$ cat config.mk
export PLATFORM = asap7
export DESIGN_NAME = down_timer
export DESIGN_NICKNAME = d
export VERILOG_FILES = /design/src/rtl/down_timer.sv
export SDC_FILE = /design/constraint.sdc
export NUM_CORES = 1
export LEC_CHECK = 0
export ABC_AREA = 0
export BUFFER_PORTS_ARGS = -buffer_cell BUFx2_ASAP7_75t_R
export CAP_MARGIN = 25
export CORE_MARGIN = 1
export CORE_UTILIZATION = 45
export CORNER = BC
export DETAILED_ROUTE_END_ITERATION = 7
export PLACE_DENSITY = 0.71
export SETUP_SLACK_MARGIN = 20.0
export SLEW_MARGIN = 20
export SYNTH_ARGS = -nofsm -noshare
export SYNTH_HDL_FRONTEND = slang
export SYNTH_SLANG_ARGS = --single-unit
$ cat constraint.sdc
# times in ps, capacitances in fF
create_clock -name clk -period 145 [get_ports clk]
set_input_delay 7.25 -clock clk [delete_from_list [all_inputs] [get_ports clk]]
set_output_delay 7.25 -clock clk [all_outputs]
set_load 0.5 [all_outputs]
$ cat src/rtl/down_timer.sv
// Loadable down-counting timer: terminal-count pulse, one-shot DONE state and
// optional auto-reload at terminal count, enabled by defining TIMER_AUTORELOAD_EN.
module down_timer #(
    parameter int WIDTH = 5
) (
    input  logic             clk,
    input  logic             rst,
    input  logic [WIDTH-1:0] cnt_in,
    input  logic             load,
    input  logic             enab,
    input  logic             reload,
    output logic [WIDTH-1:0] cnt_out,
    output logic             tc,
    output logic             busy,
    output logic             done
);

    typedef enum logic [1:0] {
        IDLE = 2'd0,
        RUN  = 2'd1,
        DONE = 2'd2
    } state_t;

    state_t           state, state_nxt;
    logic [WIDTH-1:0] cnt_nxt;
    logic             tc_nxt;
    logic             reload_hit;
    logic [WIDTH-1:0] rld_val;

`ifdef TIMER_AUTORELOAD_EN
    logic [WIDTH-1:0] rld_q;

    always_ff @(posedge clk or posedge rst) begin
        if (rst)
            rld_q <= '0;
        else if (load)
            rld_q <= cnt_in;
    end

    assign reload_hit = reload;
    assign rld_val    = rld_q;
`else
    // Strictly one-shot build: reload input has no effect.
    logic unused_reload;
    assign unused_reload = reload;
    assign reload_hit    = 1'b0;
    assign rld_val       = '0;
`endif

    always_comb begin
        state_nxt = state;
        cnt_nxt   = cnt_out;
        tc_nxt    = 1'b0;
        if (load) begin
            cnt_nxt   = cnt_in;
            state_nxt = (cnt_in != '0) ? RUN : IDLE;
        end else if (state == RUN && enab) begin
            if (cnt_out > WIDTH'(1)) begin
                cnt_nxt = cnt_out - WIDTH'(1);
            end else begin
                // cnt_out is 1 here: a zero load never enters RUN.
                tc_nxt = 1'b1;
                if (reload_hit) begin
                    cnt_nxt = rld_val;
                end else begin
                    cnt_nxt   = '0;
                    state_nxt = DONE;
                end
            end
        end
    end

    always_ff @(posedge clk or posedge rst) begin
        if (rst) begin
            state   <= IDLE;
            cnt_out <= '0;
            tc      <= 1'b0;
            busy    <= 1'b0;
            done    <= 1'b0;
        end else begin
            state   <= state_nxt;
            cnt_out <= cnt_nxt;
            tc      <= tc_nxt;
            busy    <= (state_nxt == RUN);
            done    <= (state_nxt == DONE);
        end
    end

endmodule

== Yosys cells after proc, flatten, opt, wreduce, memory -nomap -nowiden ==
Index checks and enable logic that the tools add are counted.
Widths: inputs -> output; s select.
Cells by class
  $add $sub $neg: 1
  magnitude comparators: 1
  equal/unequal tests: 3
  muxes and demuxes: 10
  reduce and logical (&&, ||, !) cells: 3
Operators with widths (number)
  $mux 5: 3
  $mux 2: 3
  $gt 5x1->1 const B: 1
  $reduce_bool 5->1: 1
  $sub 5x1->5 const B: 1
  $eq 2x1->1 const B: 2
  $mux 1: 4
  $eq 2x2->1 const B: 1
  $reduce_bool 2->1: 1
  $logic_and 1x1->1: 1
Word-level totals
  register bits: 10
  input port bits: 10
  output and inout port bits: 8
  logic and storage cells: 23

== Depth between registers and ports, before layout ==
Gate-level depths: netlist of the first run.
  depth after elaboration: 5
  depth in mapped cells: 5
  mapped depth without buffers: 4

== Worst setup path after synthesis of the first run ==
No wires, ideal clock.
  kind: reg-to-reg
  start point: register cnt_out[1]
  end point: register cnt_out[1]
  setup time: 14.8 ps
  arrival time: 135.6 ps
  data required time: 130.2 ps
  path slack: -5.4 ps
  cell stages (with the launch flop): 5
  buffers on the path: 0
  period minus slack after synthesis: 150.4 ps
  path through: DFFASRHQNx1 > AND4x2 > OR4x2 > INVx2 > AO221x2
On the way
  word-level cells in the longest chain between the ends: 4
  elaborated cells on any way between the ends: 5
  those cells by class: add/sub (1); order compare (1); mux (3)
Ends and longest elaborated chain
  from (decl): line 12  | output logic [WIDTH-1:0] cnt_out,
  from (signal assigned): line 82  | cnt_out <= cnt_nxt;
  $sub 5x1->5 / $gt 5x1->1 (equally long branches): line 59, 58
  $mux 5 *: line 58  | if (cnt_out > WIDTH'(1)) begin
  $mux 5 *: line 57  | end else if (state == RUN && enab) begin
  $mux 5 *: line 54  | if (load) begin
Mark *: on every way between the ends. The rest lies on a longest branch, timed or not. The select of a mux whose other input is x is not followed.
A chain may end at the register's enable or synchronous reset.

== Final worst setup path of the first run ==
  start point: register state[0]
  end point: register cnt_out[3]
On the way
  word-level cells in the longest chain between the ends: 3
Ends and longest elaborated chain
  from (decl): line 24  | state_t state, state_nxt;
  from (signal assigned): line 81  | state <= state_nxt;
  $eq 2x1->1: line 57
  $logic_and 1x1->1: line 57
  $reduce_bool 2->1 (no line)
No other way between the ends.

==> impl_results.rst, run 1 <==
.. list-table::
   :header-rows: 1

   * - Metric
     - Value
   * - Result of the run
     - finished clean
   * - DPL Wire Length
     - 128 µm
   * - Grt total ovfl
     - 0
   * - Synthesized cell area
     - 8.11 µm²
   * - Number of CTS-inserted buffers
     - 3
   * - GPL Wtd Cong
     - 0.495
   * - Number of detailed-route iterations in the first pass
     - 2
   * - Worst-path clk slew
     - 15 ps
   * - Worst slack, placed
     - 1.62 ps
   * - Worst-path maximum fanout
     - 3
   * - Number of distinct library cell variants in the gate-level netlist after synthesis
     - 22
   * - Die ar.
     - roughly 39 µm²
   * - FP Rows
     - 15
   * - Internal power
     - 212 µW
   * - Unrepaired setup endpoints after global routing
     - true
   * - Slew at the pin with the worst max-slew slack
     - 62.2 ps
   * - Remaining antenna violation count
     - 0
   * - Classification of the worst-slack hold path
     - in2reg
   * - Number of diodes
     - 0
   * - Horizontal die dimension
     - 6.24 µm
   * - All-layer global routing usage
     - 6.16%
   * - Number of buffers added on ports
     - 16
   * - Kind of start point of the critical path
     - flip-flop
   * - Sequential fraction of design power
     - 30.9%
   * - Period Utilization, post-route
     - ~100%
   * - Post-synth top area share
     - 46.8%
   * - Time the worst path needs with I/O delays and setup
     - 144 ps
   * - Synthesis-to-layout area growth
     - 68.0%
   * - Kind of end point of the critical path
     - flip-flop
   * - Maximum number of pins on one net before global-route repair
     - 13
   * - Arrival @ worst endpoint
     - about 160 ps
   * - Insertion delay to the later sink of the worst-skew pair
     - 30 ps
   * - Core Area
     - 17.1 µm²
   * - Final setup violating endpoints
     - 0
   * - I/O pin count
     - 18
   * - Headroom to the max-slew limit
     - around 81%
   * - Most frequent cells in the layout
     - BUFx2_ASAP7_75t_R, BUFx3_ASAP7_75t_R, INVx1_ASAP7_75t_R, DFFASRHQNx1_ASAP7_75t_R, TIEHIx1_ASAP7_75t_R
   * - Seq/Total Area, Yosys
     - 46.8%
   * - Number of failing hold endpoints at the final stage
     - 0
   * - Largest cells by area after synthesis
     - DFFASRHQNx1_ASAP7_75t_R, INVx1_ASAP7_75t_R, AND3x1_ASAP7_75t_R
   * - Clock Skews
     - 1.81 ps
   * - Vias in the first global route
     - 659
   * - Vias per Instance
     - between 5 and 6
   * - Die Span Y
     - 6.24 µm
   * - Number of warnings issued by yosys
     - 1
   * - DR vias
     - 756
   * - Post-route non-filler standard cell count
     - 140
   * - 1st-iter DRT viols
     - 16
   * - Average routed wire per standard cell
     - 1.36 µm
   * - Pins Over Slew Limit
     - 0
   * - Initial Utilization
     - 47.5%
   * - Psw
     - 94.0 µW
   * - Number of clock sinks
     - 10
   * - Routed WL
     - 191 µm
   * - Clk root buf
     - BUFx2_ASAP7_75t_R
   * - Maximum resistive drop on vdd
     - 7.00 mV
   * - Power density cells
     - 22500 mW/mm²
   * - Global-route wire length before repair
     - 279 µm
   * - Clk network pwr share
     - 31.6%
   * - Max-capacitance violation count
     - 0
   * - Maximum count of clock buffers along a single path
     - 2
   * - Max Clk Rate
     - just under 7000 MHz
   * - Cell total after placement
     - 120
   * - Number of nets at the end of the flow
     - 121
   * - Drc violations
     - 0
   * - CTS tree
     - done
   * - Switching part of the total power
     - a little under a third
   * - Portion of total power attributed to combinational logic
     - a little under two fifths
   * - Finished Core Util
     - 79.8%
   * - Number of synthesized register bits
     - 10
   * - Instance count of the mapped netlist
     - 58
   * - Average instance area after synthesis
     - 0.140 µm²
   * - CP required
     - 161 ps
   * - Leading cell type in the layout, fill and taps excluded
     - BUFx2_ASAP7_75t_R
   * - Standby leakage power
     - 6.82 nW
   * - Kind of critical path
     - reg2reg
   * - Cell type with the largest total area after synthesis
     - DFFASRHQNx1_ASAP7_75t_R
   * - Number of H-tree branching levels
     - 1
   * - Least setup slack across all paths after layout
     - 0.924 ps
   * - Share of layout cells above drive strength 1
     - 57.3%
[registers in the layout, indices dropped and copies added (netlist names)]
register / flops
cnt_out: 5
done: 1
busy: 1
state: 2
tc: 1
[cells in the mapped netlist (all sizes together)]
cell type / number
AO22: 2
AO221: 2
OR4: 1
AOI211: 2
AND3: 4
OR5: 2
TIEHI: 1
BUF: 2
AND4: 1
OA22: 1
AND2: 3
AO21: 1
INV: 14
OAI21: 2
AO32: 1
DFFASRHQN: 10
NOR2: 3
NAND2: 3
AOI21: 3
[logic make-up (layout without fill, tap and decap cells)]
logic type	Yosys count	count (layout)	synth area share (%)
buffers and inverters	16	59	9.71
and+or+nand+nor	17	17	19.8
DFF	10	10	46.8
AOI/OAI and AO/OA	14	14	23.2
other	1	10	0.540
[final cells by class]
| type | count | area [µm²] |
|---|---|---|
| tap | 30 | 0.875 |
| tie | 10 | 0.437 |
| timing repair buffer | 41 | 3.54 |
| sequential | 10 | 3.79 |
| fill | 85 | 3.44 |
| inverter | 14 | 0.671 |
| clock buffer | 4 | 0.394 |
| multi-input combinational | 31 | 3.91 |
[through the flow]
step / power [mW] / cell area, µm² / TNS [ps] / hold slack [ps]
6_report: 0.306 / 13.6 / 0 / 2.90
5_1_grt: 0.315 / 13.6 / -0.305 / 1.88
4_1_cts: 0.288 / 12.8 / 0 / 1.10
3_5_place_dp: 0.175 / 11.2 / 0 / 21.1
3_3_place_gp: 0.174 / 11.2 / 0 / 20.6
2_1_floorplan: 0.143 / 8.50 / -12.9 / 5.35
[what timing repair did]
action                                  in CTS  in global routing
resized for setup                            8                  9
hold buffers                                 5                  1
endpoints found under the setup margin      11                 10
setup buffers                                5                  5
pin swaps                                    2                  4
hold endpoints to repair                    14                  1
[worst max-delay path: stages, from the launching register on]
cell                     delay [ps]
DFFASRHQNx1_ASAP7_75t_R          48
BUFx3_ASAP7_75t_R                18
OR4x2_ASAP7_75t_R                36
INVx2_ASAP7_75t_R                 8
AO221x2_ASAP7_75t_R              20
[layer usage]
metal	GRT usage, %	wire, µm	up-vias
M5	2.61	6	0
M2	11.6	58	405
M3	12.8	100	55
M6	0	0	0
M4	3.24	25	7
M1	-	-	289
M7	0	0	-
[power groups by stage]
stage | Combinational (mW) | Clock (mW) | Sequential [mW]
floorplan | 0.0426 | 0 | 0.101
finish | 0.115 | 0.0967 | 0.0946
CTS | 0.0964 | 0.0971 | 0.0946
global route | 0.119 | 0.101 | 0.0950
global placement | 0.0781 | 0 | 0.0957
detailed placement | 0.0786 | 0 | 0.0960
[path summary, 6_finish.rpt]
kind | start | end | slack, ps | cells past startpoint
worst max-delay path | state[0]$_DFF_PP0_ | cnt_out[3]$_DFFE_PP0P_ | 0.9 | 4
worst min-delay path | cnt_in[4] | cnt_out[4]$_DFFE_PP0P_ | 3 | 3
worst max register to register | state[0]$_DFF_PP0_ | cnt_out[3]$_DFFE_PP0P_ | 0.9 | 4
worst min register to register | state[1]$_DFF_PP0_ | state[1]$_DFF_PP0_ | 56 | 2
max in group asynchronous | rst | cnt_out[0]$_DFFE_PP0P_ | 119 | 4
min in group asynchronous | rst | tc$_DFF_PP0_ | 12 | 4
No activity file was read; power rests on OpenSTA's default activity.
==> inputs of run 2 (changes only) <==
- CELL_PAD_IN_SITES_DETAIL_PLACEMENT: unset -> 0
- CELL_PAD_IN_SITES_GLOBAL_PLACEMENT: unset -> 1
- CORE_UTILIZATION: 45 -> 35
==> impl_results.rst, run 2 (same netlist as run 1, synthesis figures left out) <==
.. list-table::
   :header-rows: 1

   * - Metric
     - Value
   * - Global-route wire length before repair
     - 287 µm
   * - CTS tree
     - done
   * - Kind of start point of the critical path
     - flip-flop
   * - Post-route design area
     - 13.0 µm²
   * - Slowest stage delay, CP
     - ~47 ps
   * - Maximum number of pins on one net before global-route repair
     - 13
   * - Finished Core Util
     - about three fifths
   * - Top Registers
     - cnt_out: 5 flops, state: 2 flops
   * - Horizontal die dimension
     - 6.81 µm
   * - Placed inst area
     - between 10 and 15 µm²
   * - Critical Path, Cell by Cell
     - BUFx6f > OR4x2 > INVx2 > AO221x2
   * - Number of buffers added on ports
     - 16
   * - Clk network pwr share
     - about 33%
   * - Kind of end point of the critical path
     - flip-flop
   * - Standby leakage power
     - 6.13 nW
   * - Number of nets at the end of the flow
     - about 120
   * - GPL Wtd Cong
     - 0.488
   * - Time the worst path needs with I/O delays and setup
     - roughly 140 ps
   * - 1st-iter DRT viols
     - 24
   * - Die ar.
     - 46.4 µm²
   * - Maximum resistive drop on vdd
     - 5.84 mV
   * - Slew at the pin with the worst max-slew slack
     - 62.4 ps
   * - Arrival @ worst endpoint
     - approximately 160 ps
   * - Vias per Instance
     - 4.81
   * - Worst R2R End
     - cnt_out[3]$_DFFE_PP0P_
   * - R2R depth
     - 4
   * - Max Clk Rate
     - around 7000 MHz
   * - Cell type of the slowest stage on the worst timing path
     - DFFASRHQNx1_ASAP7_75t_R
   * - Core Area
     - 21.8 µm²
   * - Worst-path clk slew
     - 15 ps
   * - Crit path launch
     - state[0]$_DFF_PP0_
   * - Sequential fraction of design power
     - 32.6%
   * - Kind of critical path
     - reg2reg
   * - Clock Skews
     - roughly 1.9 ps
   * - Clk root buf
     - BUFx2_ASAP7_75t_R
   * - Portion of total power attributed to combinational logic
     - 34.3%
   * - I/O pin count
     - 18
   * - Power density cells
     - 22100 mW/mm²
   * - Period Utilization, post-route
     - 98.3%
   * - Average routed wire per standard cell
     - 1.19 µm
   * - Leading cell type in the layout, fill and taps excluded
     - BUFx2_ASAP7_75t_R
   * - Biggest register
     - cnt_out
   * - Headroom to the max-slew limit
     - 80.5%
   * - Grt total ovfl
     - 0
   * - Number of diodes
     - 0
   * - Number of CTS-inserted buffers
     - 3
   * - Internal power
     - 202 µW
   * - Unrepaired setup endpoints after global routing
     - true
   * - Setup TNS after final layout
     - 0 ps
   * - Psw
     - 86.5 µW
   * - Max-capacitance violation count
     - 0
   * - Remaining antenna violation count
     - 0
   * - Share of layout cells above drive strength 1
     - about 51%
   * - Final setup violating endpoints
     - 0
   * - Maximum count of clock buffers along a single path
     - 2
   * - Switching part of the total power
     - a little under a third
   * - All-layer global routing usage
     - 5.22%
   * - Number of clock sinks
     - 10
   * - Insertion delay to the later sink of the worst-skew pair
     - 29 ps
   * - Pins Over Slew Limit
     - 0
   * - Most frequent cells in the layout
     - BUFx2_ASAP7_75t_R, BUFx3_ASAP7_75t_R, INVx1_ASAP7_75t_R, DFFASRHQNx1_ASAP7_75t_R, TIEHIx1_ASAP7_75t_R
   * - Classification of the worst-slack hold path
     - in2async
   * - Synthesis-to-layout area growth
     - 60.6%
   * - CP required
     - roughly 160 ps
   * - Drc violations
     - 0
   * - Worst-path maximum fanout
     - 3
   * - Initial Utilization
     - 37.2%
   * - FP Rows
     - 17
   * - Overall Power
     - roughly 290 µW
   * - Worst setup path endpoint
     - cnt_out[3]$_DFFE_PP0P_
   * - Number of failing hold endpoints at the final stage
     - 0
   * - R2R Setup Slk
     - 3 ps
   * - DPL Wire Length
     - 125 µm
   * - Die Span Y
     - slightly below 7 µm
   * - Vias in the first global route
     - 678
   * - Crit Reg-Reg Startpoint
     - state[0]$_DFF_PP0_
   * - Number of H-tree branching levels
     - 1
   * - Result of the run
     - finished clean
   * - DR vias
     - 668
   * - Post-Route Hold Slack
     - 1.36 ps
   * - Routed WL
     - 166 µm
   * - Number of flip-flops in the largest register
     - 5
   * - Number of detailed-route iterations in the first pass
     - 2
[run 2: cell types whose count changed in the layout (fill, tap and decap cells not counted), sizes merged]
cell,change
BUF,-5
[run 2: power groups by stage]
stage,Clock (mW),Sequential (mW),Combinational [mW]
after floorplan,0,0.101,0.0426
after global placement,0,0.0953,0.0809
after detailed placement,0,0.0954,0.0813
after CTS,0.0957,0.0938,0.0983
after global routing,0.0991,0.0944,0.104
final,0.0954,0.0938,0.0988
[run 2: worst min-delay path by stage]
| stage | startpoint | endpoint | slack, ps | cells after the start |
|---|---|---|---|---|
| floorplan | rst | busy$_DFF_PP0_ | 5 | 1 |
| global route | cnt_in[2] | cnt_out[2]$_DFFE_PP0P_ | 3 | 3 |
| detailed placement | rst | done$_DFF_PP0_ | 21 | 2 |
| CTS | rst | done$_DFF_PP0_ | 2 | 3 |
| finish | rst | done$_DFF_PP0_ | 1 | 3 |
| global placement | rst | done$_DFF_PP0_ | 21 | 2 |
[run 2: metal layers]
| layer | routed length (µm) | track usage [%] |
|---|---|---|
| M6 | 0 | 0 |
| M5 | 5 | 2.15 |
| M2 | 62 | 10.8 |
| M3 | 80 | 9.89 |
| M7 | 0 | 0 |
| M4 | 18 | 2.96 |
[run 2: cell type report]
cell class	instances	area (µm²)
Fill cell	132	8.79
Tap cell	34	0.991
Timing Repair Buffer	36	2.97
Multi-Input combinational cell	31	3.78
Sequential cell	10	3.79
Clock buffer	4	0.394
Inverter	14	0.656
Tie cell	10	0.437
[run 2: repair_timing]
action,CTS,global route
hold endpoints to repair,14,0
pin swaps,3,3
hold buffers,5,0
setup buffers,5,0
gates resized for setup,8,2
setup endpoints to repair,10,9
[run 2: per-stage QoR]
stage | cells | worst slack [ps]
after CTS | 139 | 3.67
after global routing | 139 | 0.843
final | 139 | 2.51
after floorplan | 67 | -4.14
after detailed placement | 125 | 4.89
after global placement | 125 | 6.04
[run 2: critical path: cells and delay by family, from the launching register on]
family                 cells  cell delay, ps
DFF                        1              47
and+or+nand+nor            1              37
buffers and inverters      2              25
AOI/OAI and AO/OA          1              20
==> inputs of run 3 (changes only) <==
- clock period: 145 -> 110 ps (I/O delays scaled with it)
==> impl_results.rst, run 3 (same netlist as run 1, synthesis figures left out) <==
.. list-table::
   :header-rows: 1

   * - Metric
     - Value
   * - Kind of end point of the critical path
     - flip-flop
   * - Final setup violating endpoints
     - 15
   * - Portion of total power attributed to combinational logic
     - 38.5%
   * - FP Rows
     - 17
   * - Power density cells
     - 29100 mW/mm²
   * - Insertion delay to the later sink of the worst-skew pair
     - 29 ps
   * - Number of H-tree branching levels
     - 1
   * - Number of detailed-route iterations in the first pass
     - 2
   * - Worst-path maximum fanout
     - 3
   * - Standby leakage power
     - 7.14 nW
   * - Arrival @ worst endpoint
     - 158 ps
   * - Worst slack, placed
     - -30.5 ps
   * - Average routed wire per standard cell
     - 1.21 µm
   * - Share of layout cells above drive strength 1
     - 58.8%
   * - CP required
     - 128 ps
   * - Unrepaired setup endpoints after global routing
     - true
   * - Failing checks
     - negative setup slack
   * - Slew at the pin with the worst max-slew slack
     - 61.2 ps
   * - I/O pin count
     - 18
   * - M3 routing resource usage after global routing
     - a little under an eighth
   * - Clk network pwr share
     - a little under a third
   * - Multi-input logic area
     - 3.73 µm²
   * - Number of CTS-inserted buffers
     - 3
   * - Kind of start point of the critical path
     - flip-flop
   * - Synthesis-to-layout area growth
     - 72.9%
   * - Sequential fraction of design power
     - 30.3%
   * - Horizontal die dimension
     - around 6.8 µm
   * - DR vias
     - 750
   * - Maximum number of pins on one net before global-route repair
     - 13
   * - Initial Utilization
     - 37.2%
   * - R2R Setup Slk
     - -30 ps
   * - Maximum resistive drop on vdd
     - 8.81 mV
   * - Period Utilization, post-route
     - 127%
   * - Placed inst area
     - 11.8 µm²
   * - All-layer global routing usage
     - 5.62%
   * - Hold path startpoint
     - cnt_in[4]
   * - Grt total ovfl
     - 0
   * - Drc violations
     - 0
   * - Switching part of the total power
     - a little under a third
   * - Kind of critical path
     - reg2reg
   * - R2R depth
     - 4
   * - M2 GRT Util
     - 10.8%
   * - Max-capacitance violation count
     - 0
   * - Psw
     - 123 µW
   * - Leading cell type in the layout, fill and taps excluded
     - BUFx3_ASAP7_75t_R
   * - Die Span Y
     - 6.81 µm
   * - Hold Path Depth
     - 3
   * - Time the worst path needs with I/O delays and setup
     - 140 ps
   * - Internal power
     - 285 µW
   * - Classification of the worst-slack hold path
     - in2reg
   * - Fill cells
     - 140
   * - Clk root buf
     - BUFx2_ASAP7_75t_R
   * - Clock Skews
     - 1.67 ps
   * - GPL Wtd Cong
     - 0.485
   * - Number of nets at the end of the flow
     - roughly 130
   * - Result of the run
     - complete, but fails checks
   * - Max Clk Rate
     - a little over 7000 MHz
   * - Setup TNS after final layout
     - -304 ps
   * - Die ar.
     - 46.4 µm²
   * - Biggest register
     - cnt_out
   * - Global-route M4 utilization
     - 3.24%
   * - Vias in the first global route
     - 752
   * - Most frequent cells in the layout
     - BUFx3_ASAP7_75t_R, BUFx2_ASAP7_75t_R, DFFASRHQNx1_ASAP7_75t_R, TIEHIx1_ASAP7_75t_R, INVx1_ASAP7_75t_R
   * - Vias per Instance
     - around 5.1
   * - Number of buffers added on ports
     - 16
   * - Routed WL
     - roughly 180 µm
   * - Number of failing hold endpoints at the final stage
     - 0
   * - CTS tree
     - done
   * - Global-route wire length before repair
     - 310 µm
   * - Worst-path clk slew
     - 16 ps
   * - Number of clock sinks
     - 10
   * - Number of flip-flops in the largest register
     - 5
   * - Worst Hold Endpoint
     - cnt_out[4]$_DFFE_PP0P_
   * - Headroom to the max-slew limit
     - 80.9%
   * - Pins Over Slew Limit
     - 0
   * - Register cell area after layout
     - approximately 3.8 µm²
   * - Remaining antenna violation count
     - 0
   * - Most Used Layer, Global Route
     - M3
   * - Core Area
     - 21.8 µm²
   * - Worst R2R End
     - cnt_out[1]$_DFFE_PP0P_
   * - Post-Route Hold Slack
     - 0.714 ps
   * - Maximum count of clock buffers along a single path
     - 2
   * - Least setup slack across all paths after layout
     - -30.2 ps
   * - Crit Reg-Reg Startpoint
     - cnt_out[1]$_DFFE_PP0P_
   * - Post-route design area
     - 14.0 µm²
   * - Finished Core Util
     - between 60% and 70%
   * - DPL Wire Length
     - 132 µm
   * - Crit path launch
     - cnt_out[1]$_DFFE_PP0P_
   * - Number of diodes
     - 0
   * - Top Registers
     - cnt_out: 5 flops, state: 2 flops
   * - 1st-iter DRT viols
     - 5
## run 3: changes by cell type in the layout (fill, tap and decap cells not counted), sizes merged
| cell | delta |
|---|---|
| BUF | +9 |
## run 3: metal layers
metal / wire [µm] / part of all wire, % / vias to the layer above
M7: 0 / 0 / -
M6: 0 / 0 / 0
M5: 5 / 2.8 / 0
M4: 25 / 14 / 7
M3: 85 / 47 / 51
M2: 62 / 35 / 395
M1: - / - / 297
## run 3: metrics by stage
step                      cells  power (mW)
final                       148       0.408
after global routing        148       0.421
after CTS                   144       0.394
after detailed placement    129       0.240
after global placement      129       0.239
after floorplan              67       0.189
## run 3: power groups by stage
stage / Sequential (mW) / Combinational [mW] / Clock, mW
after floorplan: 0.133 / 0.0561 / 0
after global placement: 0.126 / 0.114 / 0
after detailed placement: 0.126 / 0.114 / 0
after CTS: 0.124 / 0.144 / 0.127
after global routing: 0.124 / 0.164 / 0.133
final: 0.124 / 0.157 / 0.128
## run 3: worst max-delay path, stage by stage, from the launching register on
cell	delay, ps
DFFASRHQNx1_ASAP7_75t_R	44
AND4x2_ASAP7_75t_R	19
OR4x2_ASAP7_75t_R	36
INVx2_ASAP7_75t_R	8
AO221x2_ASAP7_75t_R	21
## run 3: layout make-up
type | count | share of cell area [%]
repair buffers | 45 | 28.2
flip-flops and latches | 10 | 27.1
multi-input cells | 31 | 26.6
well taps | 34 | 7.08
inverters | 14 | 5.10
tie cells | 10 | 3.12
clock buffers | 4 | 2.81
## run 3: timing repair
| action | 4_1_cts | 5_1_grt |
|---|---|---|
| setup buffers | 5 | 3 |
| hold buffers | 6 | 1 |
| pin swaps | 7 | 1 |
| resized for setup | 18 | 3 |
| cloned | 0 | 0 |
| endpoints found under the setup margin | 18 | 18 |
| hold endpoints to repair | 14 | 1 |
## run 3: how the worst max path moves through the flow
| stage | endpoint | slack (ps) |
|---|---|---|
| finish | cnt_out[1]$_DFFE_PP0P_ | -30 |
| global route | cnt_out[1]$_DFFE_PP0P_ | -34 |
| CTS | cnt_out[1]$_DFFE_PP0P_ | -31 |
| detailed placement | cnt_out[1]$_DFFE_PP0P_ | -31 |
| global placement | cnt_out[3]$_DFFE_PP0P_ | -30 |
| floorplan | cnt_out[1]$_DFFE_PP0P_ | -39 |
